The PDK used here is IHP SG13G2 with a modified .lib file: the timing, capacitance and power values were changed, while the .lef, .gds and wire RC files are unchanged. All results below are for the modified .lib, and differ from what the original PDK gives.

`src/rtl/saturn_bus_ctrl.sv`:
```
// saturn_bus_ctrl: serialises read/write/configure/bus-reset requests onto the Saturn nibble bus.
// Define SATURN_BUSCTRL_ADDR_CACHE_EN to keep a shadow DP and skip redundant LOAD_DP sequences.
module saturn_bus_ctrl #(
  parameter int RD_LAT = 1
) (
  input  logic        i_clk,
  input  logic        i_reset,
  input  logic        i_clk_en,
  input  logic        i_req_valid,
  output logic        o_req_ready,
  input  logic [1:0]  i_req_op,
  input  logic [19:0] i_req_addr,
  input  logic [3:0]  i_req_len,
  input  logic [63:0] i_req_wdata,
  output logic [63:0] o_rd_data,
  output logic        o_done,
  output logic        o_bus_err,
  output logic        o_bus_clk_en,
  output logic        o_bus_is_data,
  output logic [3:0]  o_bus_nibble_out,
  input  logic [3:0]  i_bus_nibble_in,
  input  logic        i_bus_active
);

  localparam logic [1:0] OP_READ  = 2'd0;
  localparam logic [1:0] OP_WRITE = 2'd1;
  localparam logic [1:0] OP_CFG   = 2'd2;

  typedef enum logic [2:0] {
    S_IDLE, S_LDCMD, S_ADDR, S_XCMD, S_DATA, S_DRAIN, S_DONE
  } state_t;

  state_t      r_state;
  logic [1:0]  r_op;
  logic [19:0] r_addr;
  logic [3:0]  r_len;
  logic [63:0] r_wdata;
  logic [3:0]  r_cnt;
  logic        r_err;
  logic [RD_LAT-1:0] r_capValid;
  logic [3:0]  r_capIdx [RD_LAT];

  logic        w_accept;
  logic        w_push;
  logic        w_capPending;
  logic        w_dataLast;
  logic        w_skipAddr;
  logic [3:0]  w_xcmd;
  logic [3:0]  w_dataNib;
  logic [31:0] w_addrPad;

  assign o_req_ready = (r_state == S_IDLE);
  assign w_accept    = i_req_valid && o_req_ready && i_clk_en;
  assign w_addrPad   = {12'h000, r_addr};
  assign w_dataLast  = (r_cnt == ((r_op == OP_CFG) ? 4'd4 : r_len));
  assign w_push      = i_clk_en && (r_state == S_DATA) && (r_op == OP_READ);

  always_comb begin
    w_xcmd    = 4'hF;
    w_dataNib = 4'h0;
    case (r_op)
      OP_READ:  w_xcmd = 4'h2;
      OP_WRITE: begin
        w_xcmd    = 4'h3;
        w_dataNib = r_wdata[{r_cnt, 2'b00} +: 4];
      end
      OP_CFG: begin
        w_xcmd    = 4'h6;
        w_dataNib = w_addrPad[{r_cnt[2:0], 2'b00} +: 4];
      end
      default: w_xcmd = 4'hF;
    endcase
  end

  // Only the final stage may still be in flight when DRAIN hands over to DONE.
  always_comb begin
    w_capPending = 1'b0;
    for (int s = 0; s < RD_LAT - 1; s++) begin
      w_capPending = w_capPending | r_capValid[s];
    end
  end

`ifdef SATURN_BUSCTRL_ADDR_CACHE_EN
  logic [19:0] r_shadow;
  logic        r_shadowValid;

  assign w_skipAddr = r_shadowValid && (i_req_addr == r_shadow);

  always_ff @(posedge i_clk) begin
    if (i_reset) begin
      r_shadow      <= '0;
      r_shadowValid <= 1'b0;
    end else if (w_accept && i_req_op[1]) begin
      r_shadowValid <= 1'b0;
    end else if ((r_state == S_DONE) && i_clk_en && !r_op[1]) begin
      r_shadow      <= r_addr + 20'(r_len) + 20'd1;
      r_shadowValid <= 1'b1;
    end
  end
`else
  assign w_skipAddr = 1'b0;
`endif

  always_ff @(posedge i_clk) begin
    if (i_reset) begin
      r_capValid <= '0;
      for (int s = 0; s < RD_LAT; s++) r_capIdx[s] <= '0;
    end else begin
      r_capValid[0] <= w_push;
      r_capIdx[0]   <= r_cnt;
      for (int s = 1; s < RD_LAT; s++) begin
        r_capValid[s] <= r_capValid[s-1];
        r_capIdx[s]   <= r_capIdx[s-1];
      end
    end
  end

  always_ff @(posedge i_clk) begin
    if (i_reset) begin
      r_state          <= S_IDLE;
      r_op             <= '0;
      r_addr           <= '0;
      r_len            <= '0;
      r_wdata          <= '0;
      r_cnt            <= '0;
      r_err            <= 1'b0;
      o_rd_data        <= '0;
      o_done           <= 1'b0;
      o_bus_err        <= 1'b0;
      o_bus_clk_en     <= 1'b0;
      o_bus_is_data    <= 1'b0;
      o_bus_nibble_out <= '0;
    end else begin
      o_bus_clk_en <= 1'b0;
      o_done       <= 1'b0;
      o_bus_err    <= 1'b0;
      if (r_capValid[RD_LAT-1]) begin
        o_rd_data[{r_capIdx[RD_LAT-1], 2'b00} +: 4] <= i_bus_nibble_in;
        r_err <= r_err | ~i_bus_active;
      end
      case (r_state)
        S_IDLE: if (w_accept) begin
          r_op      <= i_req_op;
          r_addr    <= i_req_addr;
          r_len     <= i_req_len;
          r_wdata   <= i_req_wdata;
          r_cnt     <= '0;
          r_err     <= 1'b0;
          o_rd_data <= '0;
          if (i_req_op[1] || w_skipAddr) r_state <= S_XCMD;
          else                           r_state <= S_LDCMD;
        end
        S_LDCMD: if (i_clk_en) begin
          o_bus_clk_en     <= 1'b1;
          o_bus_is_data    <= 1'b0;
          o_bus_nibble_out <= 4'h5;
          r_cnt            <= '0;
          r_state          <= S_ADDR;
        end
        S_ADDR: if (i_clk_en) begin
          o_bus_clk_en     <= 1'b1;
          o_bus_is_data    <= 1'b1;
          o_bus_nibble_out <= w_addrPad[{r_cnt[2:0], 2'b00} +: 4];
          if (r_cnt == 4'd4) begin
            r_cnt   <= '0;
            r_state <= S_XCMD;
          end else begin
            r_cnt <= r_cnt + 4'd1;
          end
        end
        S_XCMD: if (i_clk_en) begin
          o_bus_clk_en     <= 1'b1;
          o_bus_is_data    <= 1'b0;
          o_bus_nibble_out <= w_xcmd;
          r_cnt            <= '0;
          r_state          <= (r_op == 2'd3) ? S_DONE : S_DATA;
        end
        S_DATA: if (i_clk_en) begin
          o_bus_clk_en     <= 1'b1;
          o_bus_is_data    <= 1'b1;
          o_bus_nibble_out <= w_dataNib;
          if (w_dataLast) begin
            r_cnt   <= '0;
            r_state <= (r_op == OP_READ) ? S_DRAIN : S_DONE;
          end else begin
            r_cnt <= r_cnt + 4'd1;
          end
        end
        S_DRAIN: if (!w_capPending) r_state <= S_DONE;
        S_DONE: if (i_clk_en) begin
          o_done    <= 1'b1;
          o_bus_err <= r_err;
          r_state   <= S_IDLE;
        end
        default: r_state <= S_IDLE;
      endcase
    end
  end

endmodule

```
`config.mk`:
```
export PLATFORM = ihp-sg13g2
export DESIGN_NAME = saturn_bus_ctrl
export DESIGN_NICKNAME = d
export VERILOG_FILES = /design/src/rtl/saturn_bus_ctrl.sv
export SDC_FILE = /design/constraint.sdc
export NUM_CORES = 1
export LEC_CHECK = 0
export BUFFER_PORTS_ARGS = -buffer_cell sg13g2_buf_2
export CORE_MARGIN = 20
export CORE_UTILIZATION = 35
export CTS_CLUSTER_DIAMETER = 150
export DETAILED_ROUTE_END_ITERATION = 7
export LIB_FILES = /design/modified/sg13g2_stdcell_typ_1p20V_25C.lib
export PLACE_DENSITY = 0.61
export SYNTH_ARGS = -nofsm -noshare
export SYNTH_HDL_FRONTEND = slang
export SYNTH_SLANG_ARGS = --single-unit
```
`constraint.sdc`:
```
create_clock -name i_clk -period 1.2 [get_ports i_clk]
set_clock_uncertainty 0.15 [all_clocks]
set_input_delay 0.24 -clock i_clk [delete_from_list [all_inputs] [get_ports i_clk]]
set_output_delay 0.24 -clock i_clk [all_outputs]
set_load 0.05 [all_outputs]
```
`ihp-sg13g2_excerpts/config.mk`:
```
# Some lines of ihp-sg13g2/config.mk
# The design's config.mk overrides what is set with ?=.
export DONT_USE_CELLS += \
sg13g2_lgcp_1 \
sg13g2_sighold \
sg13g2_slgcp_1 \
sg13g2_dfrbp_2
export CORE_MARGIN ?= 17.5
export PLACE_DENSITY ?= 0.65
export MIN_ROUTING_LAYER    ?= Metal2
export MAX_ROUTING_LAYER    ?= Metal5
```
`ihp-sg13g2_excerpts/tech.lef`:
```
# Some lines of ihp-sg13g2/lef/sg13g2_tech.lef
LAYER Metal1
  TYPE ROUTING ;
  DIRECTION HORIZONTAL ;
  PITCH 0.42 ;
  WIDTH 0.16 ;
END Metal1
LAYER Metal2
  TYPE ROUTING ;
  DIRECTION VERTICAL ;
  PITCH 0.48 ;
  WIDTH 0.20 ;
END Metal2
LAYER Metal3
  TYPE ROUTING ;
  DIRECTION HORIZONTAL ;
  PITCH 0.42 ;
  WIDTH 0.20 ;
END Metal3
LAYER Metal4
  TYPE ROUTING ;
  DIRECTION VERTICAL ;
  PITCH 0.48 ;
  WIDTH 0.20 ;
END Metal4
LAYER Metal5
  TYPE ROUTING ;
  DIRECTION HORIZONTAL ;
  PITCH 0.42 ;
  WIDTH 0.20 ;
END Metal5
# Some lines of ihp-sg13g2/lef/sg13g2_stdcell.lef
SITE CoreSite
  CLASS CORE ;
  SIZE 0.48 BY 3.78 ;
END CoreSite
```
`ihp-sg13g2_excerpts/setRC.tcl`:
```
# Some lines of ihp-sg13g2/setRC.tcl
# kohm/um and pF/um, for estimates until the routed wires are extracted.
set_layer_rc -layer Metal2 -resistance 2.53519E-03 -capacitance 1.69121E-04
set_layer_rc -layer Metal3 -resistance 1.54329E-03 -capacitance 1.82832E-04
set_layer_rc -layer Metal4 -resistance 6.31424E-04 -capacitance 1.66454E-04
set_layer_rc -layer Metal5 -resistance 6.84051E-04 -capacitance 8.57431E-05
set_wire_rc -signal -resistance 2.07259E-03 -capacitance 1.73072E-04
set_wire_rc -clock -resistance 2.48603E-03 -capacitance 1.44812E-04
```
`ihp-sg13g2_excerpts/modified/cells.lib`:
```
/* modified .lib (not the original values) */
/* Excerpt of the modified library that the flow read. Cells: for some kinds of gate, the type with
   the most total area after synthesis (run 1). It also covers part of the worst setup path after
   synthesis (run 1). Some of that path's arcs have their delay table, with only the index points
   near the path's slews and loads. The other tables are samples, cut to their first index points.
   Other cells, attributes and tables are omitted. */
/* /design/modified/sg13g2_stdcell_typ_1p20V_25C.lib (modified) */
library (sg13g2_stdcell_typ_1p20V_25C) {
  delay_model : table_lookup;
  capacitive_load_unit (1,pf);
  leakage_power_unit : "1pW";
  time_unit : "1ns";
  voltage_unit : "1V";
  nom_voltage : 1.2;
  power_lut_template (POWER_7x7ds1) {
    variable_1 : input_transition_time;
    variable_2 : total_output_net_capacitance;
  }
  lu_table_template (TIMING_DELAY_7x7ds1) {
    variable_1 : input_net_transition;
    variable_2 : total_output_net_capacitance;
  }
  power_lut_template (passive_POWER_7x1ds1) {
    variable_1 : input_transition_time;
  }
  cell (sg13g2_a21oi_2) {
    area : 14.5152;
    cell_leakage_power : 267.867;
    pin (Y) {
      direction : "output";
      function : "!((A1*A2)+B1)";
      timing () {
        related_pin : "A1";
        timing_sense : negative_unate;
        timing_type : combinational;
        cell_rise (TIMING_DELAY_7x7ds1) {
          index_1 ("0.0186, 0.0966, 0.174");
          index_2 ("0.001, 0.0468, 0.078");
          values ( \
            "0.0243328, 0.101756, 0.153331", \
            "0.0383598, 0.120209, 0.172046", \
            "0.0457366, 0.135672, 0.188161" \
          );
        }
      }
      internal_power () {
        related_pin : "B1";
        rise_power (POWER_7x7ds1) {
          index_1 ("0.0186, 0.0966, 0.174");
          index_2 ("0.001, 0.0468, 0.078");
          values ( \
            "0.00384039, 0.0047239, 0.00465189", \
            "0.00382852, 0.00434175, 0.00429599", \
            "0.00423396, 0.00413005, 0.0042574" \
          );
        }
      }
    }
    pin (A1) {
      direction : "input";
      capacitance : 0.00569678;
      rise_capacitance : 0.00564295;
      fall_capacitance : 0.0057506;
    }
    pin (A2) {
      direction : "input";
      capacitance : 0.00595867;
      rise_capacitance : 0.00604793;
      fall_capacitance : 0.00586942;
    }
    pin (B1) {
      direction : "input";
      capacitance : 0.00552731;
      rise_capacitance : 0.00566602;
      fall_capacitance : 0.00538859;
    }
  }
  cell (sg13g2_and2_1) {
    area : 9.072;
    cell_leakage_power : 272.468;
    pin (X) {
      direction : "output";
      function : "(A*B)";
    }
    pin (A) {
      direction : "input";
      capacitance : 0.00190692;
      rise_capacitance : 0.00190828;
      fall_capacitance : 0.00190556;
    }
    pin (B) {
      direction : "input";
      capacitance : 0.00190209;
      rise_capacitance : 0.00194212;
      fall_capacitance : 0.00186206;
    }
  }
  cell (sg13g2_and3_1) {
    area : 12.7008;
    pin (X) {
      direction : "output";
      function : "(A*B*C)";
      timing () {
        related_pin : "C";
        timing_sense : positive_unate;
        timing_type : combinational;
        cell_rise (TIMING_DELAY_7x7ds1) {
          index_1 ("0.0186, 0.0966");
          index_2 ("0.001, 0.0234, 0.039");
          values ( \
            "0.0988474, 0.171191, 0.213533", \
            "0.12672, 0.199691, 0.241938" \
          );
        }
      }
    }
    pin (A) {
      direction : "input";
      capacitance : 0.00190179;
      rise_capacitance : 0.00189645;
      fall_capacitance : 0.00190712;
    }
    pin (B) {
      direction : "input";
      capacitance : 0.00188581;
      rise_capacitance : 0.0019174;
      fall_capacitance : 0.00185422;
    }
    pin (C) {
      direction : "input";
      capacitance : 0.00189186;
      rise_capacitance : 0.00193246;
      fall_capacitance : 0.00185126;
    }
  }
  cell (sg13g2_buf_16) {
    area : 45.36;
    cell_leakage_power : 2050.38;
    pin (X) {
      direction : "output";
      function : "A";
      timing () {
        related_pin : "A";
        timing_sense : positive_unate;
        timing_type : combinational;
        cell_fall (TIMING_DELAY_7x7ds1) {
          index_1 ("0.0186, 0.0966");
          index_2 ("0.001, 0.3744, 0.624");
          values ( \
            "0.0517608, 0.106239, 0.135556", \
            "0.0821287, 0.137668, 0.166913" \
          );
        }
      }
    }
    pin (A) {
      direction : "input";
      capacitance : 0.0144924;
      rise_capacitance : 0.0147354;
      fall_capacitance : 0.0142494;
    }
  }
  cell (sg13g2_buf_8) {
    area : 23.5872;
    pin (X) {
      direction : "output";
      function : "A";
      timing () {
        related_pin : "A";
        timing_sense : positive_unate;
        timing_type : combinational;
        cell_fall (TIMING_DELAY_7x7ds1) {
          index_1 ("0.0186, 0.0966");
          index_2 ("0.001, 0.1872");
          values ( \
            "0.0516935, 0.105439", \
            "0.0821624, 0.1369" \
          );
        }
      }
    }
    pin (A) {
      direction : "input";
      capacitance : 0.00728091;
      rise_capacitance : 0.00740252;
      fall_capacitance : 0.00715931;
    }
  }
  cell (sg13g2_dfrbpq_1) {
    area : 48.9888;
    cell_leakage_power : 684.091;
    pin (Q) {
      direction : "output";
      function : "IQ";
      timing () {
        related_pin : "CLK";
        timing_sense : non_unate;
        timing_type : rising_edge;
        cell_fall (TIMING_DELAY_7x7ds1) {
          index_1 ("0.0186, 0.0966");
          index_2 ("0.001, 0.0234");
          values ( \
            "0.115714, 0.156838", \
            "0.143921, 0.18514" \
          );
        }
      }
    }
    pin (CLK) {
      direction : "input";
      capacitance : 0.00213265;
      rise_capacitance : 0.0022864;
      fall_capacitance : 0.00195328;
      internal_power () {
        rise_power (passive_POWER_7x1ds1) {
          index_1 ("0.0186, 0.0966, 0.174");
          values ( \
            "0.0104945, 0.0101275, 0.0101526" \
          );
        }
      }
    }
    pin (D) {
      direction : "input";
      capacitance : 0.00109311;
      rise_capacitance : 0.00108534;
      fall_capacitance : 0.00110088;
    }
    pin (RESET_B) {
      direction : "input";
      capacitance : 0.00391673;
      rise_capacitance : 0.00392437;
      fall_capacitance : 0.00391035;
    }
    ff (IQ,IQN) {
      clear : "RESET_B'";
      clocked_on : "CLK";
      next_state : "D";
    }
  }
  cell (sg13g2_inv_1) {
    area : 5.4432;
    cell_leakage_power : 154.988;
    pin (Y) {
      direction : "output";
      function : "!(A)";
    }
    pin (A) {
      direction : "input";
      capacitance : 0.00260938;
      rise_capacitance : 0.00265647;
      fall_capacitance : 0.0025623;
    }
  }
  cell (sg13g2_inv_8) {
    area : 18.144;
    pin (Y) {
      direction : "output";
      function : "!(A)";
      timing () {
        related_pin : "A";
        timing_sense : negative_unate;
        timing_type : combinational;
        cell_rise (TIMING_DELAY_7x7ds1) {
          index_1 ("0.0186, 0.0966");
          index_2 ("0.001, 0.1872");
          values ( \
            "0.00816585, 0.042314", \
            "0.0150248, 0.0635075" \
          );
        }
      }
    }
    pin (A) {
      direction : "input";
      capacitance : 0.0204301;
      rise_capacitance : 0.0207954;
      fall_capacitance : 0.0200649;
    }
  }
  cell (sg13g2_mux2_1) {
    area : 18.144;
    cell_leakage_power : 507.458;
    pin (X) {
      direction : "output";
      function : "(!S*A0)+(S*A1)";
      timing () {
        related_pin : "A0";
        timing_sense : positive_unate;
        timing_type : combinational;
        cell_rise (TIMING_DELAY_7x7ds1) {
          index_1 ("0.0186, 0.0966, 0.174");
          index_2 ("0.001, 0.0234");
          values ( \
            "0.0505456, 0.0957274", \
            "0.0732667, 0.118661", \
            "0.0887282, 0.134694" \
          );
        }
      }
      internal_power () {
        related_pin : "S";
        rise_power (POWER_7x7ds1) {
          index_1 ("0.0186, 0.0966");
          index_2 ("0.001, 0.0234, 0.039");
          values ( \
            "0.00971214, 0.0101194, 0.0101488", \
            "0.00961441, 0.010001, 0.0100635" \
          );
        }
      }
    }
    pin (A0) {
      direction : "input";
      capacitance : 0.00264152;
      rise_capacitance : 0.00268186;
      fall_capacitance : 0.00260118;
    }
    pin (A1) {
      direction : "input";
      capacitance : 0.00274038;
      rise_capacitance : 0.00278056;
      fall_capacitance : 0.0027002;
    }
    pin (S) {
      direction : "input";
      capacitance : 0.00479779;
      rise_capacitance : 0.00484176;
      fall_capacitance : 0.00475383;
    }
  }
  cell (sg13g2_nand2_2) {
    area : 10.8864;
    cell_leakage_power : 338.855;
    pin (Y) {
      direction : "output";
      function : "!(A*B)";
      timing () {
        related_pin : "A";
        timing_sense : negative_unate;
        timing_type : combinational;
        cell_rise (TIMING_DELAY_7x7ds1) {
          index_1 ("0.0186, 0.0966, 0.174");
          index_2 ("0.001, 0.0468");
          values ( \
            "0.0126758, 0.0537497", \
            "0.0241626, 0.0801982", \
            "0.0297128, 0.101037" \
          );
        }
      }
    }
    pin (A) {
      direction : "input";
      capacitance : 0.00559162;
      rise_capacitance : 0.00568422;
      fall_capacitance : 0.00549903;
    }
    pin (B) {
      direction : "input";
      capacitance : 0.00571313;
      rise_capacitance : 0.00595231;
      fall_capacitance : 0.00547395;
    }
  }
  cell (sg13g2_nor2_1) {
    area : 7.2576;
    cell_leakage_power : 181.602;
    pin (Y) {
      direction : "output";
      function : "!(A+B)";
    }
    pin (A) {
      direction : "input";
      capacitance : 0.00234132;
      rise_capacitance : 0.00231938;
      fall_capacitance : 0.00236327;
    }
    pin (B) {
      direction : "input";
      capacitance : 0.00224768;
      rise_capacitance : 0.00230443;
      fall_capacitance : 0.00219091;
    }
  }
  cell (sg13g2_nor2_2) {
    area : 10.8864;
    pin (Y) {
      direction : "output";
      function : "!(A+B)";
      timing () {
        related_pin : "B";
        timing_sense : negative_unate;
        timing_type : combinational;
        cell_fall (TIMING_DELAY_7x7ds1) {
          index_1 ("0.0186, 0.0966, 0.174");
          index_2 ("0.001, 0.0234, 0.039");
          values ( \
            "0.0118543, 0.0285662, 0.0390329", \
            "0.02318, 0.0522299, 0.065664", \
            "0.0291491, 0.0677184, 0.0849024" \
          );
        }
      }
    }
    pin (A) {
      direction : "input";
      capacitance : 0.00446856;
      rise_capacitance : 0.00443335;
      fall_capacitance : 0.00450376;
    }
    pin (B) {
      direction : "input";
      capacitance : 0.00431533;
      rise_capacitance : 0.00442836;
      fall_capacitance : 0.00420228;
    }
  }
  cell (sg13g2_o21ai_1) {
    area : 9.072;
    cell_leakage_power : 248.214;
    pin (Y) {
      direction : "output";
      function : "!((A1+A2)*B1)";
      timing () {
        related_pin : "A1";
        timing_sense : negative_unate;
        timing_type : combinational;
        cell_rise (TIMING_DELAY_7x7ds1) {
          index_1 ("0.0186, 0.0966");
          index_2 ("0.001, 0.0234");
          values ( \
            "0.0401049, 0.134176", \
            "0.057209, 0.153619" \
          );
        }
      }
    }
    pin (A1) {
      direction : "input";
      capacitance : 0.00310183;
      rise_capacitance : 0.00318705;
      fall_capacitance : 0.00301661;
    }
    pin (A2) {
      direction : "input";
      capacitance : 0.00307335;
      rise_capacitance : 0.00324534;
      fall_capacitance : 0.00290137;
    }
    pin (B1) {
      direction : "input";
      capacitance : 0.00295286;
      rise_capacitance : 0.00303565;
      fall_capacitance : 0.00287007;
    }
  }
  cell (sg13g2_or3_1) {
    area : 12.7008;
    pin (X) {
      direction : "output";
      function : "(A+B+C)";
      timing () {
        related_pin : "A";
        timing_sense : positive_unate;
        timing_type : combinational;
        cell_fall (TIMING_DELAY_7x7ds1) {
          index_1 ("0.0186, 0.0966");
          index_2 ("0.001, 0.0234");
          values ( \
            "0.0850976, 0.133062", \
            "0.102383, 0.150446" \
          );
        }
      }
    }
    pin (A) {
      direction : "input";
      capacitance : 0.00212727;
      rise_capacitance : 0.00213594;
      fall_capacitance : 0.0021186;
    }
    pin (B) {
      direction : "input";
      capacitance : 0.00207266;
      rise_capacitance : 0.00210279;
      fall_capacitance : 0.00204252;
    }
    pin (C) {
      direction : "input";
      capacitance : 0.00197053;
      rise_capacitance : 0.0020495;
      fall_capacitance : 0.00189156;
    }
  }
  cell (sg13g2_or4_1) {
    area : 14.5152;
    cell_leakage_power : 152.654;
    pin (X) {
      direction : "output";
      function : "(A+B+C+D)";
    }
    pin (A) {
      direction : "input";
      capacitance : 0.00212204;
      rise_capacitance : 0.00213284;
      fall_capacitance : 0.00211124;
    }
    pin (B) {
      direction : "input";
      capacitance : 0.00204766;
      rise_capacitance : 0.00207645;
      fall_capacitance : 0.00201889;
    }
    pin (C) {
      direction : "input";
      capacitance : 0.0020208;
      rise_capacitance : 0.0020626;
      fall_capacitance : 0.001979;
    }
    pin (D) {
      direction : "input";
      capacitance : 0.00195348;
      rise_capacitance : 0.00203899;
      fall_capacitance : 0.00186797;
    }
  }
  cell (sg13g2_tiehi) {
    area : 7.2576;
    cell_leakage_power : 67.9373;
    pin (L_HI) {
      direction : "output";
      function : "1";
    }
  }
  cell (sg13g2_xnor2_1) {
    area : 14.5152;
    cell_leakage_power : 428.487;
    pin (Y) {
      direction : "output";
      function : "!(A^B)";
      timing () {
        related_pin : "A";
        timing_sense : non_unate;
        timing_type : combinational;
        cell_rise (TIMING_DELAY_7x7ds1) {
          index_1 ("0.0186, 0.0966");
          index_2 ("0.001, 0.0234, 0.039");
          values ( \
            "0.0266541, 0.0913434, 0.13541", \
            "0.0401495, 0.107106, 0.151351" \
          );
        }
      }
    }
    pin (A) {
      direction : "input";
      capacitance : 0.00601532;
      rise_capacitance : 0.00605083;
      fall_capacitance : 0.0059798;
    }
    pin (B) {
      direction : "input";
      capacitance : 0.00544449;
      rise_capacitance : 0.00546728;
      fall_capacitance : 0.0054217;
    }
  }
}
```
# results with the modified .lib
# Word-level counts from Yosys, hierarchy flattened
# Memories as Yosys holds them, arrays and structs flattened.
# Cells that the tools add are included.
# totals
in_bits	99
ram_bits	4
output_inout_bits	73
n_memories	1
latch_bits	0
romBits	0
word_cells	111
ff_bits	171
# memory_table
name	words	word_bits	rd	rd_clocked_by_memory_dff	wr	line	text
r_capIdx	1	4	1	0	1	41	logic [3:0] r_capIdx [RD_LAT];
# classes
div_mod_pow	0
order_cmp	0
addsub	2
n_reduce_logical	21
eq_ne	21
muxes	43
n_shift	4
bitwise	5
n_mul	0
# op_table
operator	count
$mux W64	3
$bwmux W64	1
$shift A4 B8 Y64 const A	1
$shiftx A4 B8 Y64	1
$shiftx A64 B7 Y4	1
$mux W4	12
$pmux W4 S4	2
$shiftx A32 B6 Y4	1
$mux W3	8
$pmux W3 S7	1
$ne A2 B2 Y1 const B	7
$pmux W4 S3	1
$mux W1	10
$reduce_and A5 Y1	2
$eq A3 B3 Y1 const B	3
$neg A6 Y8	1
$pmux W4 S2	1
$reduce_and A8 Y1	1
$reduce_bool A4 Y1	2
$reduce_or A2 Y1	4
$reduce_or A4 Y1	2
$eq A3 B2 Y1 const B	2
$mux W2	3
$ne A2 B1 Y1 const B	3
16 further kinds	23

# Longest topological paths before layout
# Gate-level depths: netlist (run 1).
# An unclocked memory read counts as a cell.
# logic_depth
word_depth	7
depth_mapped	10
depth_no_buf	5

# Worst setup path after synthesis (run 1)
# OpenSTA, ideal clock, no wires.
# synth_path
path_kind	reg2reg
start	reg r_state[2]
end	reg o_rd_data[0]
synth_period_minus_slack_ns	0.994
stages_incl_launch_ff	11
required_ns	0.963
arrival_ns	0.757
setup_time_ns	0.087
slack_ns	0.206
n_path_buf	5
cell_sequence	dfrbpq_1 -> buf_16 -> or3_1 -> buf_8 -> inv_8 -> and3_1 -> buf_8 -> nor2_2 -> buf_16 -> buf_16 -> and2_1
# synth_between
elab_chain_len	5
# synth_rtl
element	line	text
start, declared	33	state_t r_state;
start signal, assigned	176	r_state <= (r_op == 2'd3) ? S_DONE : S_DATA;
start signal, assigned	184	r_state <= (r_op == OP_READ) ? S_DRAIN : S_DONE;
$logic_not A3 Y1 (*)	52	assign o_req_ready = (r_state == S_IDLE);
net o_req_ready	10	output logic o_req_ready,
$logic_and A1 B1 Y1 (2 in series)	53	assign w_accept = i_req_valid && o_req_ready && i_clk_en;
$mux W64	142	S_IDLE: if (w_accept) begin
$mux W64 (*)	141	case (r_state)
end signal, assigned by index	138	o_rd_data[{r_capIdx[RD_LAT-1], 2'b00} +: 4] <= i_bus_nibble_in;
end, declared	15	output logic [63:0] o_rd_data,
# Mark *: on every way through the listed nets, which the timed path passes. The rest lies on a longest branch.
# A chain may end at the register's enable or synchronous reset.

# Worst setup path in the final report (run 1)
# layout_path
start	reg r_state[0]
end	reg r_wdata[51]
# layout_between
elab_chain_len	4
# layout_rtl
element	line	text
$logic_not A3 Y1 (*)	52, 141	
$logic_and A1 B1 Y1 (2 in series)	53	
$reduce_and A2 Y1 (no line) (*)	n/a	
end signal, assigned	146	r_wdata <= i_req_wdata;
end, declared	37	logic [63:0] r_wdata;
# Mark *: on every way between the ends. The rest lies on a longest branch, timed or not.

# The excerpt's cells in the synthesized netlist (run 1)
# synth_cell_usage
cell_type	count	total_area_um2
dfrbpq_1	175	8573.0
mux2_1	78	1415.2
a21oi_2	89	1291.9
nand2_2	89	968.9
buf_16	18	816.5
and2_1	69	626.0
nor2_1	29	210.5
buf_8	7	165.1
o21ai_1	18	163.3
inv_1	11	59.9
xnor2_1	4	58.1
and3_1	4	50.8
inv_8	1	18.1
or4_1	1	14.5
or3_1	1	12.7
nor2_2	1	10.9
tiehi	1	7.3
other types (20)	290	2919.2
all cells	886	17381.8

# Worst setup path after synthesis (run 1), arc by arc
# OpenSTA, ideal clock, no wires.
# synth_path_start
path_kind	reg2reg
launch_clk_at_ns	0.0000
# synth_arcs
cell_type	arc	edges	input_slew_ns	fanout	load_cap_pF	arc_delay_ns	t_out_ns
dfrbpq_1	CLK to Q	rise to fall	0.0000	1	0.0142	0.1333	0.1333
buf_16	A to X	fall to fall	0.0394	9	0.0224	0.0630	0.1963
or3_1	A to X	fall to fall	0.0172	1	0.0072	0.0980	0.2942
buf_8	A to X	fall to fall	0.0299	5	0.0289	0.0642	0.3584
inv_8	A to Y	fall to rise	0.0219	3	0.0550	0.0185	0.3770
and3_1	C to X	rise to rise	0.0179	1	0.0074	0.1193	0.4962
buf_8	A to X	rise to rise	0.0472	2	0.0192	0.0630	0.5593
nor2_2	B to Y	rise to fall	0.0200	1	0.0142	0.0221	0.5814
buf_16	A to X	fall to fall	0.0173	10	0.0931	0.0647	0.6460
buf_16	A to X	fall to fall	0.0272	10	0.0191	0.0577	0.7038
and2_1	A to X	fall to fall	0.0163	1	0.0011	0.0534	0.7572
# synth_path_end
arrival_ns	0.7572
required_ns	0.9630
slack_ns	0.2058

# results with the modified .lib
==> impl_metrics.tcl, run 1 <==
set metrics [dict create \
    ir_drop_uv 21580 \
    period_minus_slack_ns 1.120 \
    fill_cells 2858 \
    drv_cap 0 \
    yosysMostFrequentCell "dfrbpq_1" \
    worst_slack_ns 0.08003 \
    boundaryPins 172 \
    rows 58 \
    max_slew_margin 0.9012 \
    rsz0062_at_grt "no" \
    post-route-period-util 0.9333 \
    clk_pin_slew_worst_paths_ns 0.02 \
    cts_buffer_depth 3 \
    synth_top_area_share 0.4932 \
    antenna_found_initial 0 \
    grt_pass1_vias 8008 \
    floorplan.die_area_mm2 0.06909 \
    synthSimpleGateAreaFrac 0.2013 \
    cts_sinks 175 \
    firstDrtPassIters 4 \
    taps 0 \
    timing.hold.ws_ns 0.05115 \
    synth_compound_area_frac 0.1039 \
    wl_per_cell_um 26.13 \
    power_density_mw_per_mm2 692.1 \
    cts_root_buf "buf_8" \
    fin_cells 1413 \
    worst_setup_path_end_kind "flip-flop" \
    required_ns 1.23 \
    synth_xor_area_frac 0.005010 \
    nNetsFinal 1499 \
    final_core_util 0.4665 \
    rr_worst_depth 8 \
    initial_utilization 0.3567 \
    fmax_mhz 892.9 \
    diodes 0 \
    rrSetupSlack_ns 0.08 \
    violations "max-fanout violations" \
    critPathArrivalTime_ns 1.15 \
    max_slew.worst_pin.slew_ns 0.2478 \
    grt-ovfl-total 0 \
    fp.dieW_um 262.9 \
    synth_top_cells_by_area "dfrbpq_1, mux2_1, a21oi_2" \
    place_ws_ns 0.01119 \
    r2r_end "r_wdata[51]$_SDFFE_PP0P_" \
    die_h_um 262.9 \
    hold-path-cell-count 2 \
    first_iter_violations 392 \
    fin_setup_tns_ns 0 \
    core_mm2 0.04872 \
    ys_warn_count 1 \
    dp.cells 1257 \
    drc 0 \
    cts_tree "built" \
    hold_viol 0 \
    gp_congestion 0.5464 \
    htree_levels 5 \
    grt_use_total 0.07061 \
    synth_comb_area_leader "simple AND/OR/NAND/NOR gates" \
    crit_type "reg -> reg" \
    ys_ff_latch 175 \
    synth_largest_area_cell "dfrbpq_1" \
    synthDistinctLibCells 37 \
    worst_hold_path_type "reg -> reg" \
    setup_viol 0 \
    ant_nets 0 \
    grt_max_degree 17 \
    drv_slew 0 \
    cp_max_fo 6 \
    r2r-start "r_state[0]$_SDFFE_PP0P_" \
    netlist_area_mm2 0.01738 \
    via_count 7214 \
    ys_seq_area_frac 0.4932 \
    port-buffer-count 171 \
    drive_gt1_frac 0.3163 \
    hold_start "o_bus_nibble_out[3]$_SDFFE_PP0P_" \
    synth_ff_type "dfrbpq_1" \
    drt-total-wl_mm 36.92 \
    synth.area.mux_share 0.1099 \
    syn-instance-count 886 \
    synthToLayoutAreaGrowth_pct 30.76 \
    worstSkewPairLatency_ns 0.28 \
    cts_buffers 49 \
    grt_pass1_wl_mm 56.10 \
    yosys-top-cells-count "dfrbpq_1, nand2_1, a21oi_2, nand2_2, mux2_1" \
    p_leak_nw 2189 \
    holdPathEnd "o_bus_nibble_out[3]$_SDFFE_PP0P_" \
    avgSynthCellArea_um2 19.62 \
    via_per_inst 5.105 \
    start_kind "flip-flop" \
    dpl.hpwl_mm 28.66 \
    cts_setup_buffers 0 \
    drv_fanout 1 \
    status "complete, but fails checks" \
]
[power by group]
group          total [W]  internal, W  switching (W)
clock            0.00623      0.00451        0.00172
sequential       0.00794      0.00784      0.0000991
combinational    0.00156     0.000710       0.000852
total             0.0157       0.0131        0.00267
[stage by stage]
step	power, W	instance area (um^2)
after detailed placement	0.009356	19590
after global placement	0.009345	19590
after global routing	0.01627	22730
final	0.01573	22730
after CTS	0.01582	22730
after floorplan	0.009158	18640
[sequential cells by signal, summed over array words and instances (netlist names), 2 cells and up]
| register | count |
|---|---|
| o_bus_nibble_out | 4 |
| o_rd_data | 64 |
| r_addr | 20 |
| r_capIdx | 4 |
| r_cnt | 4 |
| r_len | 4 |
| r_op | 2 |
| r_state | 3 |
| r_wdata | 64 |
[metal layers]
metal	wire, um	global-route usage	part of all wire	up-vias
Metal5	0	0	0	-
Metal2	19160	0.1699	0.52	3135
Metal3	17190	0.1178	0.47	72
Metal1	-	-	-	4007
Metal4	580	0	0.016	0
[cell type report]
cell class	count	area, um^2	area share
Inverter	12	78.02	0.003433
Timing Repair Buffer	368	3866	0.1701
Clock buffer	64	1640	0.07216
Multi-Input combinational cell	619	7301	0.3212
Tie cell	175	1270	0.05588
Sequential cell	175	8573	0.3772
[worst max-delay path: stages (launching register included)]
cell      delay, ns
dfrbpq_1       0.14
or3_1          0.14
inv_8          0.01
and3_2         0.19
buf_2          0.12
buf_2          0.10
buf_2          0.10
nand2_2        0.04
a21oi_2        0.03
[layout by cell type (no fill, tap or decap), types with 16 or more instances in the layout]
cell / n
buf_2: 214
dfrbpq_1: 175
tiehi: 175
nand2_1: 113
dlygate4sd3_1: 92
nand2_2: 89
a21oi_2: 89
mux2_1: 78
buf_1: 77
and2_1: 69
buf_8: 33
nor2_1: 29
o21ai_1: 18
buf_16: 16
[how the worst max path moves through the flow]
stage / cells past startpoint / start / endpoint / slack (ns)
after floorplan: 10 / r_state[2]$_SDFFE_PP0P_ / o_rd_data[0]$_SDFF_PP0_ / 0.21
after global placement: 7 / i_req_valid / r_wdata[35]$_SDFFE_PP0P_ / 0.02
after detailed placement: 7 / i_req_valid / r_wdata[43]$_SDFFE_PP0P_ / 0.01
after CTS: 8 / r_state[0]$_SDFFE_PP0P_ / r_wdata[51]$_SDFFE_PP0P_ / 0.007
after global routing: 7 / r_state[1]$_SDFFE_PP0P_ / r_cnt[2]$_SDFFE_PP0P_ / 0.002
final: 8 / r_state[0]$_SDFFE_PP0P_ / r_wdata[51]$_SDFFE_PP0P_ / 0.08
[cells by family (layout without fill, tap and decap cells)]
| kind of cell | after synthesis | in the layout |
|---|---|---|
| AO/OA/AOI/OAI | 138 | 138 |
| XOR/XNOR | 6 | 6 |
| buffers and inverters | 91 | 444 |
| flip-flops | 175 | 175 |
| multiplexers | 91 | 91 |
| other | 1 | 175 |
| AND/OR/NAND/NOR | 384 | 384 |
[what timing repair did]
action / 4_1_cts / 5_1_grt
endpoints found under the setup margin: 0 / 48
hold endpoints to repair: 92 / 0
resized for setup: 0 / 1
hold buffers: 92 / 0
No activity file was read; power rests on OpenSTA's default activity.
==> run 2: changes to the inputs <==
==> constraint.sdc (replaced) <==
create_clock -name i_clk -period 1.25 [get_ports i_clk]
set_clock_uncertainty 0.15 [all_clocks]
set_input_delay 0.25 -clock i_clk [delete_from_list [all_inputs] [get_ports i_clk]]
set_output_delay 0.25 -clock i_clk [all_outputs]
set_load 0.05 [all_outputs]
# results with the modified .lib
==> run 2 against run 1 <==
Compared with the run above:
- routed wire length is 2.1% lower
- first-iteration DRC count is 29% lower
- worst setup slack gained 0.012 ns
- flip-flop and latch count unchanged
- maximum frequency decreased by 3.3%
- global-route usage decreased by 0.12 points
- clock power decreased by 4.3%
- worst hold slack worse by 0.021 ns
- highest routed layer unchanged
- sequential power is 4.0% lower
- the flow still finishes with violations (max-fanout violations)
==> impl_metrics.tcl, run 2 (synthesis results as in run 1) <==
set metrics [dict create \
    layout_commonest_cell "buf_2" \
    drc 0 \
    path_cells "or3_1 > inv_8 > and3_2 > buf_2 > buf_1 > nand2_1 > a21oi_1" \
    hold_viol 0 \
    grt_use_metal4 0.0008787 \
    fill_cells 2834 \
    drt-total-wl_mm 36.15 \
    fp.dieW_um 262.9 \
    fin_setup_tns_ns 0 \
    first_iter_violations 279 \
    cts_setup_buffers 0 \
    drv_fanout 1 \
    drv_cap 0 \
    cts_root_buf "buf_8" \
    cpLargestDelayFamily "simple AND/OR/NAND/NOR gates" \
    via_per_inst 5.112 \
    required_ns 1.29 \
    grt_max_degree 17 \
    grt_pass1_vias 7939 \
    antenna_found_initial 0 \
    gp_congestion 0.5488 \
    post-route-period-util 0.9265 \
    fmax_mhz 863.4 \
    critical_path_buf_inv_count 3 \
    max_slew.worst_pin.slew_ns 0.3011 \
    fin_cells 1399 \
    grt.metal3_usage 0.1165 \
    violations "max-fanout violations" \
    max_slew_margin 0.8799 \
    nNetsFinal 1485 \
    ir_drop_uv 11670 \
    worst_setup_path_end_kind "flip-flop" \
    rsz0062_at_grt "no" \
    critical-path-max-stage-delay_ns 0.21 \
    drive_gt1_frac 0.3159 \
    cts_buffers 49 \
    setup_viol 0 \
    synthToLayoutAreaGrowth_pct 30.07 \
    boundaryPins 172 \
    die_h_um 262.9 \
    critPathSlowestCell "and3_2" \
    via_count 7152 \
    final_cell_mix "buf_2, dfrbpq_1, tiehi" \
    cts_buffer_depth 3 \
    floorplan.die_area_mm2 0.06909 \
    grt_use_total 0.06941 \
    dp.cells 1244 \
    start_kind "flip-flop" \
    biggestRegsByFlops "o_rd_data x64, r_wdata x64, r_addr x20" \
    cp_max_fo 8 \
    taps 0 \
    cts_sinks 175 \
    firstDrtPassIters 4 \
    period_minus_slack_ns 1.158 \
    ant_nets 0 \
    timing.hold.ws_ns 0.02968 \
    use_metal2 0.1652 \
    critPathArrivalTime_ns 1.20 \
    port-buffer-count 171 \
    crit_type "reg -> reg" \
    p_leak_nw 2198 \
    worst_hold_path_type "in -> reg" \
    grt-ovfl-total 0 \
    clk_pin_slew_worst_paths_ns 0.02 \
    cts_tree "built" \
    dpl.hpwl_mm 28.28 \
    rows 58 \
    status "complete, but fails checks" \
    power_density_mw_per_mm2 665.7 \
    grt.busiest_layer "Metal2" \
    drv_slew 0 \
    wl_per_cell_um 25.84 \
    diodes 0 \
    htree_levels 5 \
    worstSkewPairLatency_ns 0.28 \
    grt_pass1_wl_mm 54.86 \
    core_mm2 0.04872 \
    initial_utilization 0.3567 \
]
run 2: cell types whose count changed in the layout (fill, tap and decap cells not counted):
| cell | previous run | this run |
|---|---|---|
| buf_2 | 214 | 209 |
| dlygate4sd3_1 | 92 | 91 |
| buf_1 | 77 | 69 |
run 2: final cells by class:
cell class	instances	area (um^2)	area share
flip-flops and latches	175	8573	0.3792
multi-input cells	619	7301	0.3229
repair buffers	354	3747	0.1657
clock buffers	64	1640	0.07255
tie cells	175	1270	0.05618
inverters	12	78.02	0.003451
run 2: worst paths after layout:
path                                    startpoint                                to  slack [ns]  cells after the start
hold reg to reg   o_bus_nibble_out[3]$_SDFFE_PP0P_  o_bus_nibble_out[3]$_SDFFE_PP0P_        0.05                      2
hold / removal                             i_reset                 o_done$_SDFF_PP0_        0.03                      4
setup reg to reg           r_state[2]$_SDFFE_PP0P_           r_wdata[0]$_SDFFE_PP0P_        0.09                      7
setup / recovery           r_state[2]$_SDFFE_PP0P_           r_wdata[0]$_SDFFE_PP0P_        0.09                      7
run 2: worst reg2reg max path, stage delays in order (launching register included):
cell and delay (ns):
dfrbpq_1 0.14, or3_1 0.16, inv_8 0.02, and3_2 0.21, buf_2 0.13, buf_1 0.17
nand2_1 0.06, a21oi_1 0.03
run 2: stage by stage:
step	setup WS (ns)	utilization	cell area (um^2)	power, W
after detailed placement	0.03596	0.3999	19480	0.008955
after CTS	0.02704	0.4640	22610	0.01513
final	0.09184	0.4640	22610	0.01505
after global placement	0.05326	0.3999	19480	0.008943
after global routing	0.03957	0.4640	22610	0.01556
after floorplan	0.2558	-	18640	0.008791
run 2: what timing repair did:
action | CTS | global route
setup endpoints to repair | 0 | 40
gates resized for setup | 0 | 1
hold endpoints to repair | 91 | 0
hold buffers | 91 | 0
run 2: per-layer routing:
metal   wire length [um]  share of wire
Metal2             18490           0.51
Metal3             16930           0.47
Metal4               737          0.020
Metal5                 0              0
run 2: report_power, final:
group          internal, W  total [W]  switching, W
clock network      0.00433    0.00596       0.00163
registers          0.00752    0.00762     0.0000960
logic             0.000662    0.00147      0.000805
==> run 3: changes to the inputs <==
--- a/config.mk
+++ b/config.mk
@@ -6,7 +6,7 @@
 export NUM_CORES = 1
 export LEC_CHECK = 0
 export BUFFER_PORTS_ARGS = -buffer_cell sg13g2_buf_2
-export CORE_MARGIN = 20
+export CORE_MARGIN = 22
 export CORE_UTILIZATION = 35
 export CTS_CLUSTER_DIAMETER = 150
 export DETAILED_ROUTE_END_ITERATION = 7
==> constraint.sdc (replaced) <==
create_clock -name i_clk -period 1.2 [get_ports i_clk]
set_clock_uncertainty 0.15 [all_clocks]
set_input_delay 0.24 -clock i_clk [delete_from_list [all_inputs] [get_ports i_clk]]
set_output_delay 0.24 -clock i_clk [all_outputs]
set_load 0.05 [all_outputs]
# results with the modified .lib
==> run 3 against run 2 <==
Compared with the run above:
- the flow still finishes with violations (max-fanout violations)
- combinational power grew 7%
- flip-flop and latch count is the same
- worst hold slack better by 0.017 ns
- total power increased by 4.5%
- sequential power increased by 4.2%
- critical path depth stayed put
- register-to-register slack got worse by 0.02 ns
- sequential share of layout area shrank 0.25 points
- worst setup slack got worse by 0.019 ns
- critical path type unchanged
- critical endpoint is now o_bus_nibble_out[3]$_SDFFE_PP0P_
- largest cell class unchanged
- highest routed layer unchanged
==> impl_metrics.tcl, run 3 (synthesis results as in run 1) <==
set metrics [dict create \
    required_ns 1.23 \
    rows 58 \
    cts_setup_buffers 0 \
    clk_pin_slew_worst_paths_ns 0.02 \
    rsz0062_at_grt "no" \
    drv_fanout 1 \
    drv_cap 0 \
    worstSkewPairLatency_ns 0.28 \
    drt-total-wl_mm 37.29 \
    drc 0 \
    cts_hold_buffers 92 \
    die_h_um 266.9 \
    power_density_mw_per_mm2 691.4 \
    crit_type "reg -> reg" \
    fin_setup_tns_ns 0 \
    wl_per_cell_um 26.30 \
    dr.max_layer_used "Metal4" \
    fp.dieW_um 266.9 \
    hold-path-cell-count 2 \
    max_slew_margin 0.8893 \
    via_per_inst 5.106 \
    first_iter_violations 259 \
    ant_nets 0 \
    status "complete, but fails checks" \
    r2r_end "o_bus_nibble_out[3]$_SDFFE_PP0P_" \
    antenna_found_initial 0 \
    worst_setup_path_end_kind "flip-flop" \
    hold_viol 0 \
    cp_max_fo 7 \
    nNetsFinal 1504 \
    p_leak_nw 2195 \
    gp_congestion 0.5621 \
    max_slew.worst_pin.slew_ns 0.2775 \
    critPathArrivalTime_ns 1.16 \
    ir_drop_uv 11080 \
    violations "max-fanout violations" \
    grt_max_degree 17 \
    grt-ovfl-total 0 \
    period_minus_slack_ns 1.127 \
    core_mm2 0.04883 \
    setup_viol 0 \
    cts_resized 0 \
    start_kind "flip-flop" \
    hold_start "o_bus_nibble_out[3]$_SDFFE_PP0P_" \
    cts_tree "built" \
    diodes 0 \
    via_count 7241 \
    routed-wl-metal4_um 433 \
    place_ws_ns 0.06367 \
    metal3WireLength_mm 17.49 \
    wl_metal2_mm 19.37 \
    taps 0 \
    grt_pass1_vias 7882 \
    drive_gt1_frac 0.3117 \
    cts_root_buf "buf_8" \
    initial_utilization 0.3560 \
    grt_use_total 0.06834 \
    floorplan.die_area_mm2 0.07121 \
    worst_slack_ns 0.07330 \
    layout_commonest_cell "buf_2" \
    holdPathEnd "o_bus_nibble_out[3]$_SDFFE_PP0P_" \
    fin_cells 1418 \
    cts_sinks 175 \
    rr_worst_depth 7 \
    dpl.hpwl_mm 29.02 \
    cts_buffers 49 \
    worst_hold_path_type "reg -> reg" \
    firstDrtPassIters 4 \
    biggestRegsByFlops "o_rd_data x64, r_wdata x64, r_addr x20" \
    htree_levels 5 \
    drv_slew 0 \
    grt_pass1_wl_mm 56.04 \
    port-buffer-count 171 \
    synthToLayoutAreaGrowth_pct 30.93 \
    fmax_mhz 887.5 \
    final_cell_mix "buf_2, dfrbpq_1, tiehi" \
    dp.cells 1262 \
    boundaryPins 172 \
    rrSetupSlack_ns 0.07 \
    cts_buffer_depth 3 \
    r2r-start "r_state[0]$_SDFFE_PP0P_" \
    post-route-period-util 0.9389 \
]
run 3: where the power goes:
part           switching [W]  internal (W)
clock                0.00171       0.00451
sequential         0.0000991       0.00784
combinational       0.000868      0.000711
run 3: how the worst max path moves through the flow:
stage               depth (start not counted)               startpoint                          endpoint
finish                                      7  r_state[0]$_SDFFE_PP0P_  o_bus_nibble_out[3]$_SDFFE_PP0P_
detailed placement                          6              i_req_valid          r_wdata[59]$_SDFFE_PP0P_
floorplan                                  10  r_state[2]$_SDFFE_PP0P_           o_rd_data[0]$_SDFF_PP0_
CTS                                         7  r_state[2]$_SDFFE_PP0P_          r_wdata[59]$_SDFFE_PP0P_
global placement                            6              i_req_valid           r_addr[19]$_SDFFE_PP0P_
global route                                7  r_state[0]$_SDFFE_PP0P_  o_bus_nibble_out[3]$_SDFFE_PP0P_
run 3: per-stage QoR:
stage               total power, W  utilization  hold slack, ns  cell area [um^2]
floorplan                 0.009158            -         0.02543             18640
global placement          0.009348       0.4017         0.04436             19620
detailed placement        0.009360       0.4017         0.04518             19620
CTS                        0.01583       0.4661         0.03412             22760
global route               0.01625       0.4661         0.04267             22760
finish                     0.01573       0.4661         0.04688             22760
run 3: worst max-delay path: stages, from the launching register on:
cell	delay, ns
dfrbpq_1	0.13
buf_1	0.10
buf_1	0.11
nor2_1	0.06
nand4_1	0.18
nor4_1	0.19
nor2_1	0.05
a221oi_1	0.07
run 3: cell type report:
| type | instances | area (um^2) |
|---|---|---|
| Sequential cell | 175 | 8573 |
| Multi-Input combinational cell | 619 | 7301 |
| Fill cell | 2859 | 26070 |
| Clock buffer | 64 | 1640 |
| Tie cell | 175 | 1270 |
| Timing Repair Buffer | 373 | 3896 |
| Inverter | 12 | 78.02 |
run 3: routing by layer:
metal / global-route usage / up-vias
Metal3: 0.1158 / 62
Metal2: 0.1621 / 3171
Metal5: 0 / -
Metal4: 0 / 0
Metal1: - / 4008
